<file path="src/rtl/mac_step_counter.sv">
// ---------------------------------------------------------------------------
// mac_step_counter
//   Step counter that sequences MAC accumulation cycles. Counts enabled steps
//   from 0 up to CNT_NUM inside a frame. It runs either once (MODE=0, stops
//   in DONE) or in free-running wrap mode (MODE=1). It also keeps a
//   saturating count of completed frames.
//
// Ports
//   i_clk       clock, rising edge
//   i_rst       asynchronous reset, active-high
//   i_clr       synchronous clear: back to IDLE, counters zeroed
//   i_start     start / restart a frame (count back to 0)
//   i_en        step enable, one MAC cycle completed
//   i_load      preload the count (honoured in RUN only)
//   i_load_val  preload value, clipped to CNT_NUM
//   o_cnt       current count
//   o_cnt_f     level, o_cnt == CNT_NUM
//   o_busy      high while in RUN
//   o_done      one-cycle pulse when a frame completes
//   o_frames    completed frames, saturating
// ---------------------------------------------------------------------------
module mac_step_counter #(
    parameter int unsigned WIDTH   = 4,
    parameter int unsigned CNT_NUM = 8,
    parameter int unsigned MODE    = 0,
    parameter int unsigned FRAME_W = 8
) (
    input  logic               i_clk,
    input  logic               i_rst,
    input  logic               i_clr,
    input  logic               i_start,
    input  logic               i_en,
    input  logic               i_load,
    input  logic [WIDTH-1:0]   i_load_val,
    output logic [WIDTH-1:0]   o_cnt,
    output logic               o_cnt_f,
    output logic               o_busy,
    output logic               o_done,
    output logic [FRAME_W-1:0] o_frames
);

    if (CNT_NUM < 1 || CNT_NUM > (2**WIDTH) - 1) begin : g_bad_cnt_num
        $error("mac_step_counter: CNT_NUM must lie in 1..2**WIDTH-1");
    end

    if (MODE > 1) begin : g_bad_mode
        $error("mac_step_counter: MODE must be 0 or 1");
    end

    localparam logic [WIDTH-1:0] CNT_TERM = WIDTH'(CNT_NUM);

    typedef enum logic [1:0] {
        IDLE = 2'd0,
        RUN  = 2'd1,
        DONE = 2'd2
    } state_t;

    state_t             state_q, state_d;
    logic [WIDTH-1:0]   cnt_q, cnt_d;
    logic               busy_q, busy_d;
    logic               done_q, done_d;
    logic [FRAME_W-1:0] frames_q, frames_d;
    logic               hit;

    always_ff @(posedge i_clk or posedge i_rst) begin
        if (i_rst) begin
            state_q  <= IDLE;
            cnt_q    <= '0;
            busy_q   <= 1'b0;
            done_q   <= 1'b0;
            frames_q <= '0;
        end else begin
            state_q  <= state_d;
            cnt_q    <= cnt_d;
            busy_q   <= busy_d;
            done_q   <= done_d;
            frames_q <= frames_d;
        end
    end

    always_comb begin
        state_d  = state_q;
        cnt_d    = cnt_q;
        done_d   = 1'b0;
        frames_d = frames_q;
        hit      = 1'b0;

        if (i_clr) begin
            state_d  = IDLE;
            cnt_d    = '0;
            frames_d = '0;
        end else begin
            unique case (state_q)
                RUN: begin
                    if (i_start) begin
                        cnt_d = '0;
                    end else if (i_load) begin
                        cnt_d = (i_load_val > CNT_TERM) ? CNT_TERM : i_load_val;
                        // A load that leaves the count already sitting at
                        // CNT_NUM is not a new arrival, so it does not pulse.
                        hit   = (cnt_d == CNT_TERM) && (cnt_q != CNT_TERM);
                    end else if (i_en) begin
                        if (cnt_q < CNT_TERM) begin
                            cnt_d = cnt_q + 1'b1;
                            hit   = (cnt_d == CNT_TERM);
                        end else if (MODE == 1) begin
                            cnt_d = '0;
                        end
                    end
                end
                DONE, IDLE: begin
                    if (i_start) begin
                        state_d = RUN;
                        cnt_d   = '0;
                    end
                end
                default: begin
                    state_d = IDLE;
                    cnt_d   = '0;
                end
            endcase
        end

        // Frame completion: pulse, bump the saturating frame count, and in
        // one-shot mode park in DONE on the same edge.
        if (hit) begin
            done_d = 1'b1;
            if (frames_q != '1) begin
                frames_d = frames_q + 1'b1;
            end
            if (MODE == 0) begin
                state_d = DONE;
            end
        end
    end

    assign busy_d   = (state_d == RUN);

    assign o_cnt    = cnt_q;
    assign o_cnt_f  = (cnt_q == CNT_TERM);
    assign o_busy   = busy_q;
    assign o_done   = done_q;
    assign o_frames = frames_q;

endmodule
</file>
<file path="config.mk">
export PLATFORM = ihp-sg13g2
export DESIGN_NAME = mac_step_counter
export DESIGN_NICKNAME = d
export VERILOG_FILES = /design/src/rtl/mac_step_counter.sv
export SDC_FILE = /design/constraint.sdc
export NUM_CORES = 1
export LEC_CHECK = 0
export ABC_AREA = 1
export BUFFER_PORTS_ARGS = -buffer_cell sg13g2_buf_4
export CAP_MARGIN = 15
export CORE_AREA = 20 20 83 86
export DETAILED_ROUTE_END_ITERATION = 12
export DIE_AREA = 0 0 103 106
export GPL_TIMING_DRIVEN = 1
export PLACE_DENSITY = 0.68
export SYNTH_ARGS = -nofsm -noshare
export SYNTH_HDL_FRONTEND = slang
export SYNTH_SLANG_ARGS = --single-unit
</file>
<file path="constraint.sdc">
create_clock -name i_clk -period 2.4 [get_ports i_clk]
set_input_delay 0.6 -clock i_clk [delete_from_list [all_inputs] [get_ports i_clk]]
set_output_delay 0.6 -clock i_clk [all_outputs]
set_load 0.005 [all_outputs]
</file>
Yosys cells after proc, flatten, opt, wreduce, memory -nomap -nowiden
Index checks and enable logic that the tools add are counted.
- register bits after elaboration: 16
- logic and storage cells: 46
- add/sub/neg operators: 2
- magnitude comparators: 2
- eq/ne operators: 11
- mux-type cells: 22
- reduce and logical (&&, ||, !) cells: 4
- operator list (cell ; count):
    $mux W4 ; 7
    $mux W8 ; 3
    $eq A4 B4 Y1 const B ; 3
    $ne A5 B5 Y1 const B ; 2
    $add A8 B1 Y8 const B ; 1
    $ne A8 B8 Y1 const B ; 1
    $pmux W4 S2 ; 1
    $mux W1 ; 7
    $mux W2 ; 3
    $add A4 B1 Y4 const B ; 1
    $eq A2 B1 Y1 const B ; 2
    $gt A4 B4 Y1 const B ; 1
    $lt A4 B4 Y1 const B ; 1
    $ne A4 B4 Y1 const B ; 1
    $pmux W2 S2 ; 1
    $ne A3 B3 Y1 const B ; 1
    $reduce_and A3 Y1 ; 1
    $eq A2 B2 Y1 const B ; 1
    $logic_not A2 Y1 ; 1
    $reduce_or A2 Y1 ; 1
    $logic_and A1 B1 Y1 ; 1

Depth between registers and ports, before layout
Gate-level depths: netlist of the first run.
- depth after elaboration: 10
- mapped depth: 8
- mapped depth without buffers: 8

Least setup slack after synthesis of the first run
No wires, ideal clock.
- kind: input port to flip-flop
- start point: in i_clr
- end point: reg frames_q[5] (netlist: o_frames[5])
- library setup time: 0.118 ns
- arrival: 1.087 ns
- data required time: 2.282 ns
- path slack: 1.196 ns
- stages on the path: 6
- cell sequence: nor3_1 > inv_1 > a21oi_2 > buf_8 > nand3_1 > nand2_1
- cells in the longest elaborated chain, start to end: 3
- RTL lines (item ; RTL line ; source):
    from (decl) ; 30 ; input logic i_clr,
    $mux W8 ; 88 ; if (i_clr) begin
    $mux W8 ; 128 ; if (frames_q != '1) begin
    $mux W8 * ; 126 ; if (hit) begin
    via frames_d[5] ; 62 ; logic [FRAME_W-1:0] frames_q, frames_d;
    to (signal assigned) ; 77 ; frames_q <= frames_d;
    to (decl) ; 62 ;
The timed path passes the listed nets; every way through them passes the cells marked *.
A chain may end at the register's enable or synchronous reset.

Worst setup path after layout of the first run
- start point: reg cnt_q[0] (netlist: o_cnt[0])
- end point: out o_cnt_f
- cells in the longest elaborated chain, start to end: 1
- RTL lines (item ; RTL line ; source):
    from (decl) ; 59 ; logic [WIDTH-1:0] cnt_q, cnt_d;
    from (signal assigned) ; 74 ; cnt_q <= cnt_d;
    $eq A4 B4 Y1 ; 140 ; assign o_cnt_f = (cnt_q == CNT_TERM);
    to (decl) ; 36 ; output logic o_cnt_f,
No other way between the ends.

==> results of run 1 <==
[path summary, 6_finish.rpt]
path | startpoint | end | depth (start not counted)
worst min-delay path | state_q[1]$_DFF_PP0_ | state_q[1]$_DFF_PP0_ | 2
worst min register to register | state_q[1]$_DFF_PP0_ | state_q[1]$_DFF_PP0_ | 2
worst max-delay path | o_cnt[0]$_DFFE_PP0P_ | o_cnt_f | 4
max in group asynchronous | i_rst | o_cnt[3]$_DFFE_PP0P_ | 3
worst max register to register | o_cnt[0]$_DFFE_PP0P_ | o_frames[5]$_DFF_PP0_ | 7
min in group asynchronous | i_rst | o_frames[3]$_DFF_PP0_ | 2
[where the power goes]
part | internal, W | switching [W]
Combinational | 0.0000150 | 0.0000154
Clock | 0.0000424 | 0.0000563
Sequential | 0.000340 | 0.00000201
Total | 0.000398 | 0.0000738
[layout make-up]
cell class / count / share of cell area (%)
inverter: 16 / 4.486
sequential: 15 / 37.85
timing repair buffer: 26 / 18.69
multi-input combinational: 81 / 36.36
clock inverter: 1 / 0.2804
clock buffer: 5 / 2.336
[logic make-up after synthesis]
kind of cell,Yosys count
AO/OA/AOI/OAI,15
flip-flops,15
AND/OR/NAND/NOR,63
buffers and inverters,17
XOR/XNOR,3
[metrics by stage]
step | total power [W] | instances | hold WS (ns)
after CTS | 0.0004756 | 144 | 0.3128
after global routing | 0.0004875 | 144 | 0.3325
final | 0.0004718 | 144 | 0.3050
after global placement | 0.0003782 | 138 | 0.2952
after detailed placement | 0.0003787 | 138 | 0.2985
after floorplan | 0.0003610 | 113 | 0.2791
[layout by cell type (no fill, tap or decap)]
master	n
nand2b_2	1
nand3b_1	1
buf_2	5
a22oi_1	3
nand2b_1	3
nor2_2	3
nand2_2	1
inv_1	17
buf_4	24
nand2_1	36
nand4_1	2
dfrbpq_1	15
a21oi_2	1
buf_1	2
xor2_1	1
o21ai_1	9
nor2_1	6
a21oi_1	2
or2_1	1
nand3_1	5
xnor2_1	2
nor3_1	4
[worst max-delay path, delay by kind of cell, from the launching register on]
family                 cells  cell delay (ns)
DFF                        1             0.21
and+or+nand+nor            2             0.21
buffers and inverters      2             0.14
[flip-flops by register name, indices dropped and copies added, names as in the netlist]
name	count
state_q	1
o_cnt	4
o_busy	1
o_done	1
o_frames	8
[routing by layer]
metal	GRT usage, %	wire [um]	up-vias
Metal3	6.090	1220	13
Metal2	11.77	1711	321
Metal5	0	0	-
Metal4	0	42	0
Metal1	-	-	434
==> reports/results.ini, run 1 <==
[status]
outcome = finished, final reports clean

[cells_and_area]
final_nets = 155
area_growth_pct = 25.15
antenna_cells = 0
seq_area_um2 = 734.8
design_area_mm2 = 0.001941
post-route-util_pct = 51.44
fillers = 236
layout-drive-gt1-share_pct = 24.31
multi_input_area_um2 = 705.8

[place]
dpl.hpwl_um = 2393
io_buffers = 24
placement.cell_area_mm2 = 0.001891
dp_slack_ns = 0.9692
place_congestion = 0.4864

[floorplan]
core-area_mm2 = 0.003774
fp-row-count = 16
tapCellCount = 0
io_pins = 25
die_w_um = 103
start_util_pct = 41.11
fp.dieH_um = 106
die_area_mm2 = 0.01092

[yosys]
yosys_register_bits = 15
syn_nets = 123
synth_top_area_share_pct = 47.37
synthTopCellsByArea = dfrbpq_1, nand2_1, inv_1
synthSimpleGateAreaFrac_pct = 33.22
synth_top_flop_cell = dfrbpq_1
avgSynthCellArea_um2 = 13.73
synth_mux_area_share_pct = 0
synthTopCellsByCount = nand2_1, inv_1, dfrbpq_1, o21ai_1, nor2_1
syn_inst = 113
synth-compound-area-share_pct = 9.467
yosysWarnings = 1
synth_xor_area_share_pct = 2.807
syn-cell-area_mm2 = 0.001551
synth.most_common_cell = nand2_1
synth_comb_area_leader = simple AND/OR/NAND/NOR gates
netlist-cell-type-count = 20
ys_seq_area_share_pct = 47.37
synth_area_leader_cell = dfrbpq_1

[flow_run]
cap_viol_max_count = 0

[timing]
hold_viol = 0
period_share_pct = 55.65
layout_min_cycle_time_ns = 1.336
slew_violations = 0
worstMarginPinSlew_ns = 0.2214
max_freq_ghz = 0.7487
rsz0062_at_grt = false
fanout_violations = 0
slew_headroom_pct = 91.17
layout_setup_ws_ns = 1.064
report.final.setup_viol = 0
skew_ns = 0.01328
finalSetupTns_ns = 0

[cts]
cts-hold-fix-buffers = 0
clockRootBuffer = buf_2
clk_latency_ns = 0.18
clock_path_buffers = 2
clkTransAtPathRegs_ns = 0.05
cts_tree = built
cts_setup_buffers = 0
clock_sinks = 15
cts_resized = 0
h-tree-depth = 2
cts_buffers = 5

[global_routing]
grt_usage_pct = 4.248
grt_max_degree = 9
grt_pass1_wl_um = 4888
grt_pass1_vias = 822
grt-ovfl-total = 0
antenna_found_initial = 0

[hold_path]
hp-class = register to register

[setup_path]
cp.arrival_ns = 0.74
crit_path_cell_trace = nor2_1 > nand3_1 > inv_1 > buf_4
cp-start-kind = register
worst_path_largest_cell_delay_ns = 0.21
cp_max_fo = 5
worst_path_max_delay_cell = dfrbpq_1
crit_path_end_kind = primary output
worstPathRequired_ns = 1.80
critPathKind = register to primary output
reg2reg_slack_ns = 1.28

[route]
drt-total-wl_um = 2974
vias = 768
ant_nets = 0
vias_per_cell = 5.333
drc = 0
wire_per_inst_um = 20.65
first_pass_iters = 4
drt_iter0_drc = 31

[pwr]
power_density_mw_per_mm2 = 243.0
ir_drop_mv = 1.337
p_leak_nw = 123.0

Power figures use the tool's default switching activity.
==> run 2: changes to the inputs <==
--- a/config.mk
+++ b/config.mk
@@ -5,7 +5,7 @@
 export SDC_FILE = /design/constraint.sdc
 export NUM_CORES = 1
 export LEC_CHECK = 0
-export ABC_AREA = 1
+export ABC_AREA = 0
 export BUFFER_PORTS_ARGS = -buffer_cell sg13g2_buf_4
 export CAP_MARGIN = 15
 export CORE_AREA = 20 20 83 86
==> constraint.sdc (replaced) <==
create_clock -name i_clk -period 1.1 [get_ports i_clk]
set_input_delay 0.275 -clock i_clk [delete_from_list [all_inputs] [get_ports i_clk]]
set_output_delay 0.275 -clock i_clk [all_outputs]
set_load 0.005 [all_outputs]
==> reports/results.ini, run 2 <==
[cells_and_area]
antenna_cells = 0  ; unchanged
layout-drive-gt1-share_pct = 24.67  ; +0.36 points
fillers = 227  ; -3.8%
final_nets = 161  ; +3.9%
area_growth_pct = 38.92
layout_commonest_cell = buf_4
largest_register_ffs = 8  ; unchanged
layout_common_cells = buf_4, buf_1, nand2_1
post-route-util_pct = 54.23  ; +2.8 points

[route]
drt_iter0_drc = 54  ; +74%
ant_nets = 0  ; unchanged
vias_per_cell = 5.713  ; +7.1%
drt-total-wl_um = 3136  ; +5.4%
dr_wl_metal4_um = 118  ; +180%
vias = 857  ; +12%
first_pass_iters = 4  ; unchanged
wl_metal2_um = 1555  ; -9.1%
route.metal3.wl_um = 1463  ; +20%
wire_per_inst_um = 20.91  ; +1.2%
drc = 0  ; unchanged

[yosys]
netlist-cell-type-count = 23  ; +15%
yosys_register_bits = 15  ; unchanged
syn-cell-area_mm2 = 0.001473  ; -5.0%
syn_nets = 106  ; -14%
synth_area_leader_cell = dfrbpq_1
synth_top_flop_cell = dfrbpq_1
synthTopCellsByCount = dfrbpq_1, nand2_1, o21ai_1, nor2_1
synthTopCellsByArea = dfrbpq_1, o21ai_1, nand2_1
yosysWarnings = 1  ; unchanged
synth_top_area_share_pct = 49.88  ; +2.5 points
syn_inst = 96  ; -15%
ys_seq_area_share_pct = 49.88  ; +2.5 points
synth.most_common_cell = dfrbpq_1
avgSynthCellArea_um2 = 15.35  ; +12%

[floorplan]
fp.dieH_um = 106  ; unchanged
io_pins = 25  ; unchanged
start_util_pct = 39.04  ; -2.1 points
core-area_mm2 = 0.003774  ; unchanged
die_area_mm2 = 0.01092  ; unchanged
tapCellCount = 0  ; unchanged
fp-row-count = 16  ; unchanged
die_w_um = 103  ; unchanged

[timing]
rsz0062_at_grt = false
hold_viol = 0  ; unchanged
max_freq_ghz = 0.9765
report.final.setup_viol = 0  ; unchanged
worstMarginPinSlew_ns = 0.1722  ; -0.04922 ns
holdWs_ns = 0.3129  ; +0.007912 ns
slew_violations = 0  ; unchanged
slew_headroom_pct = 93.13  ; +2.0 points
layout_min_cycle_time_ns = 1.024
skew_ns = 0.009840  ; -0.003442 ns
fanout_violations = 0  ; unchanged
period_share_pct = 93.10

[global_routing]
grt_usage_pct = 4.450  ; +0.20 points
grt_pass1_wl_um = 5263  ; +7.7%
grt_max_degree = 9  ; unchanged
grt-ovfl-total = 0  ; unchanged
grt_pass1_vias = 875  ; +6.4%
antenna_found_initial = 0  ; unchanged

[setup_path]
cp-start-kind = register
cp_max_fo = 5  ; unchanged
cp.arrival_ns = 1.09  ; +0.35 ns
worstPathRequired_ns = 1.17  ; -0.63 ns
critPathKind = register to register
crit_path_end_kind = register

[cts]
cts_resized = 0  ; unchanged
cts-hold-fix-buffers = 0  ; unchanged
clockRootBuffer = buf_2
cts_buffers = 5  ; unchanged
clk_latency_ns = 0.18  ; about the same
cts_setup_buffers = 0  ; unchanged
clock_sinks = 15  ; unchanged
clock_path_buffers = 2  ; unchanged
clkTransAtPathRegs_ns = 0.05  ; about the same
cts_tree = built
h-tree-depth = 2  ; unchanged

[place]
io_buffers = 24  ; unchanged
dpl.hpwl_um = 2556  ; +6.8%
place_congestion = 0.5061  ; +4.1%

[pwr]
ir_drop_mv = 4.247  ; +220%
p_leak_nw = 117.1  ; -4.8%
power_density_mw_per_mm2 = 508.3  ; +110%

[flow_run]
cap_viol_max_count = 0  ; unchanged

[hold_path]
hp-class = register to register

[status]
outcome = finished, final reports clean

run 2: area by class of cell:
class | instances | area [um^2] | share of cell area [%]
Sequential cell | 15 | 738.5 | 36.08
Multi-Input combinational cell | 73 | 678.6 | 33.16
Timing Repair Buffer | 49 | 538.9 | 26.33
Clock buffer | 5 | 45.36 | 2.216
Inverter | 7 | 39.92 | 1.950
Clock inverter | 1 | 5.443 | 0.2660
run 2: cell families (layout without fill, tap and decap cells):
group	Yosys count	after routing	share of synthesized area (%)
AND/OR/NAND/NOR	47	47	27.22
multiplexers	1	1	1.232
flip-flops	15	15	49.88
XOR/XNOR	2	2	1.971
buffers and inverters	8	62	4.311
AO/OA/AOI/OAI	23	23	15.38
run 2: where the power goes:
part	switching (W)	internal [W]	total [W]
Combinational	0.0000358	0.0000400	0.0000759
Sequential	0.00000288	0.000742	0.000745
Clock	0.000127	0.0000926	0.000219
Total	0.000165	0.000875	0.00104
run 2: critical path, stage by stage (launching register included):
cell,delay (ns)
dfrbpq_1,0.23
and4_1,0.23
nand3_1,0.14
buf_1,0.11
o21ai_1,0.09
nor2b_1,0.11
run 2: path summary, 6_finish.rpt:
kind	cells after the start	from	slack, ns	endpoint
max	5	o_frames[2]$_DFF_PP0_	0.08	o_frames[6]$_DFF_PP0_
min	2	o_frames[3]$_DFF_PP0_	0.31	o_frames[3]$_DFF_PP0_
max reg2reg	5	o_frames[2]$_DFF_PP0_	0.08	o_frames[6]$_DFF_PP0_
min reg2reg	2	o_frames[3]$_DFF_PP0_	0.31	o_frames[3]$_DFF_PP0_
max in group asynchronous	3	i_rst	0.52	o_cnt[3]$_DFFE_PP0P_
min in group asynchronous	2	i_rst	0.37	o_frames[1]$_DFF_PP0_
run 2: stage by stage:
| stage | setup WS [ns] | power (W) | cell area [um^2] | cells | setup TNS [ns] |
|---|---|---|---|---|---|
| 2_1_floorplan | 0.04130 | 0.0007847 | 1473 | 96 | 0 |
| 3_3_place_gp | -0.04239 | 0.0008314 | 1989 | 144 | -0.1462 |
| 3_5_place_dp | -0.07270 | 0.0008323 | 1989 | 144 | -0.3730 |
| 4_1_cts | 0.04764 | 0.001048 | 2039 | 150 | 0 |
| 5_1_grt | 0.001106 | 0.001079 | 2047 | 150 | 0 |
| 6_report | 0.07589 | 0.001040 | 2047 | 150 | 0 |
run 2: metal layers:
metal	track usage, %	up-vias	part of all wire [%]
Metal1	-	449	-
Metal2	11.49	379	50
Metal3	6.978	29	47
Metal4	0	0	3.8
Metal5	0	-	0
==> run 3: changes to the inputs <==
--- a/config.mk
+++ b/config.mk
@@ -13,6 +13,7 @@
 export DIE_AREA = 0 0 103 106
 export GPL_TIMING_DRIVEN = 1
 export PLACE_DENSITY = 0.68
+export SETUP_SLACK_MARGIN = 0.1
 export SYNTH_ARGS = -nofsm -noshare
 export SYNTH_HDL_FRONTEND = slang
 export SYNTH_SLANG_ARGS = --single-unit
==> reports/results.ini, run 3 (synthesis gave the netlist of run 2 again) <==
[cts]
cts_tree = built
clk_latency_ns = 0.19  ; about the same
h-tree-depth = 2  ; unchanged
clock_sinks = 15  ; unchanged
clockRootBuffer = buf_2
cts_buffers = 5  ; unchanged
clock_path_buffers = 2  ; unchanged
clkTransAtPathRegs_ns = 0.05  ; about the same
cts-hold-fix-buffers = 0  ; unchanged

[global_routing]
grt_max_degree = 9  ; unchanged
antenna_found_initial = 0  ; unchanged
metal4_usage_pct = 0  ; unchanged
grt_pass1_wl_um = 5342  ; +1.5%
grt_pass1_vias = 888  ; +1.5%
use_metal3_pct = 7.307  ; +0.33 points
grt-ovfl-total = 0  ; unchanged
grt_usage_pct = 4.624  ; +0.17 points
grt-busiest-layer = Metal2
gr-usage-metal2_pct = 11.86  ; +0.37 points

[timing]
slew_violations = 0  ; unchanged
max_freq_ghz = 0.9816  ; +0.53%
period_share_pct = 92.61  ; -0.49 points
rsz0062_at_grt = true
hold_viol = 0  ; unchanged
report.final.setup_viol = 0  ; unchanged
finalSetupTns_ns = 0  ; unchanged
slew_headroom_pct = 93.09  ; about the same
skew_ns = 0.007651  ; -0.002189 ns
layout_min_cycle_time_ns = 1.019  ; -0.005353 ns
worstMarginPinSlew_ns = 0.1731  ; +0.0009751 ns
fanout_violations = 0  ; unchanged

[floorplan]
core-area_mm2 = 0.003774  ; unchanged
fp-row-count = 16  ; unchanged
die_w_um = 103  ; unchanged
io_pins = 25  ; unchanged
fp.dieH_um = 106  ; unchanged
start_util_pct = 39.04  ; unchanged
tapCellCount = 0  ; unchanged
die_area_mm2 = 0.01092  ; unchanged

[status]
outcome = finished, final reports clean

[pwr]
p_leak_nw = 109.7  ; -6.3%
ir_drop_mv = 6.989  ; +65%
power_density_mw_per_mm2 = 478.4  ; -5.9%

[route]
vias = 867  ; +1.2%
drc = 0  ; unchanged
wire_per_inst_um = 21.93  ; +4.9%
dr_wl_metal4_um = 82  ; -31%
drt-total-wl_um = 3487  ; +11%
ant_nets = 0  ; unchanged
drt_iter0_drc = 49  ; -9.3%
vias_per_cell = 5.453  ; -4.6%
wl_metal2_um = 1897  ; +22%
route.metal3.wl_um = 1507  ; +3.0%
first_pass_iters = 3  ; -1

[cells_and_area]
layout-drive-gt1-share_pct = 33.33  ; +8.7 points
layout_commonest_cell = buf_1
final_nets = 170  ; +5.6%
layout_common_cells = buf_1, buf_4, nand2_1
design_area_mm2 = 0.002206  ; +7.8%
area_growth_pct = 49.75
largest_register_ffs = 8  ; unchanged
antenna_cells = 0  ; unchanged

[setup_path]
critPathKind = register to register
cp-start-kind = register
worstPathRequired_ns = 1.18  ; about the same
crit_path_end_kind = register
cp.arrival_ns = 1.10  ; about the same
cp_max_fo = 7  ; +2
reg2reg_slack_ns = 0.08  ; about the same

[place]
placement.cell_area_mm2 = 0.002005  ; +0.82%
io_buffers = 24  ; unchanged
place_congestion = 0.4978  ; -1.6%
dpl.hpwl_um = 2623  ; +2.6%

[flow_run]
cap_viol_max_count = 0  ; unchanged

[hold_path]
hp-class = register to register

[run 3: cell count changes in the layout (fill, tap and decap cells not counted), sizes merged]
| cell | before | now |
|---|---|---|
| buf | 54 | 63 |
[run 3: final timing paths]
| check | depth (start not counted) | from | to |
|---|---|---|---|
| max | 7 | o_cnt[2]$_DFFE_PP0P_ | o_frames[4]$_DFF_PP0_ |
| max reg2reg | 7 | o_cnt[2]$_DFFE_PP0P_ | o_frames[4]$_DFF_PP0_ |
| min | 2 | o_cnt[3]$_DFFE_PP0P_ | o_cnt[3]$_DFFE_PP0P_ |
| min reg2reg | 2 | o_cnt[3]$_DFFE_PP0P_ | o_cnt[3]$_DFFE_PP0P_ |
| min in group asynchronous | 2 | i_rst | o_frames[2]$_DFF_PP0_ |
| max in group asynchronous | 4 | i_rst | o_cnt[1]$_DFFE_PP0P_ |
[run 3: timing repair]
action                                 4_1_cts  5_1_grt
pin swaps                                    4       12
resized for setup                           10       11
setup endpoints to repair                   11       16
setup buffers                                2        6
cloned                                       0        0
endpoints found under the hold margin        0        0
[run 3: routing by layer]
| metal | vias up | share of wire, % |
|---|---|---|
| Metal5 | - | 0 |
| Metal1 | 468 | - |
| Metal4 | 0 | 2.4 |
| Metal3 | 13 | 43 |
| Metal2 | 386 | 54 |
[run 3: through the flow]
step / worst slack, ns / hold slack, ns / power [W] / std cells / utilization [%]
global route: 0.02790 / 0.3172 / 0.001101 / 159 / 58.46
global placement: -0.05143 / 0.2979 / 0.0008341 / 145 / 53.13
detailed placement: -0.07929 / 0.3033 / 0.0008360 / 145 / 53.13
CTS: 0.09401 / 0.3147 / 0.001062 / 153 / 55.87
finish: 0.08125 / 0.3112 / 0.001056 / 159 / 58.46
floorplan: 0.04136 / 0.2811 / 0.0007847 / 96 / -
[run 3: worst max-delay path: stages (launching register included)]
cell and delay, ns:
dfrbpq_2 0.19, nand2b_1 0.11, o21ai_1 0.14, a21o_2 0.21, inv_4 0.05, buf_1 0.08
a22oi_1 0.09, nor2_1 0.05
[run 3: area by class of cell]
cell class,instances,area (um^2)
timing repair buffer,58,633.2
clock inverter,1,5.443
sequential,15,742.1
clock buffer,5,45.36
fill,225,1568
multi-input combinational,73,736.6
inverter,7,43.55
[run 3: power breakdown]
part | switching, W | internal (W) | total, W
registers | 0.00000239 | 0.000742 | 0.000745
logic | 0.0000401 | 0.0000451 | 0.0000852
clock network | 0.000133 | 0.0000928 | 0.000226
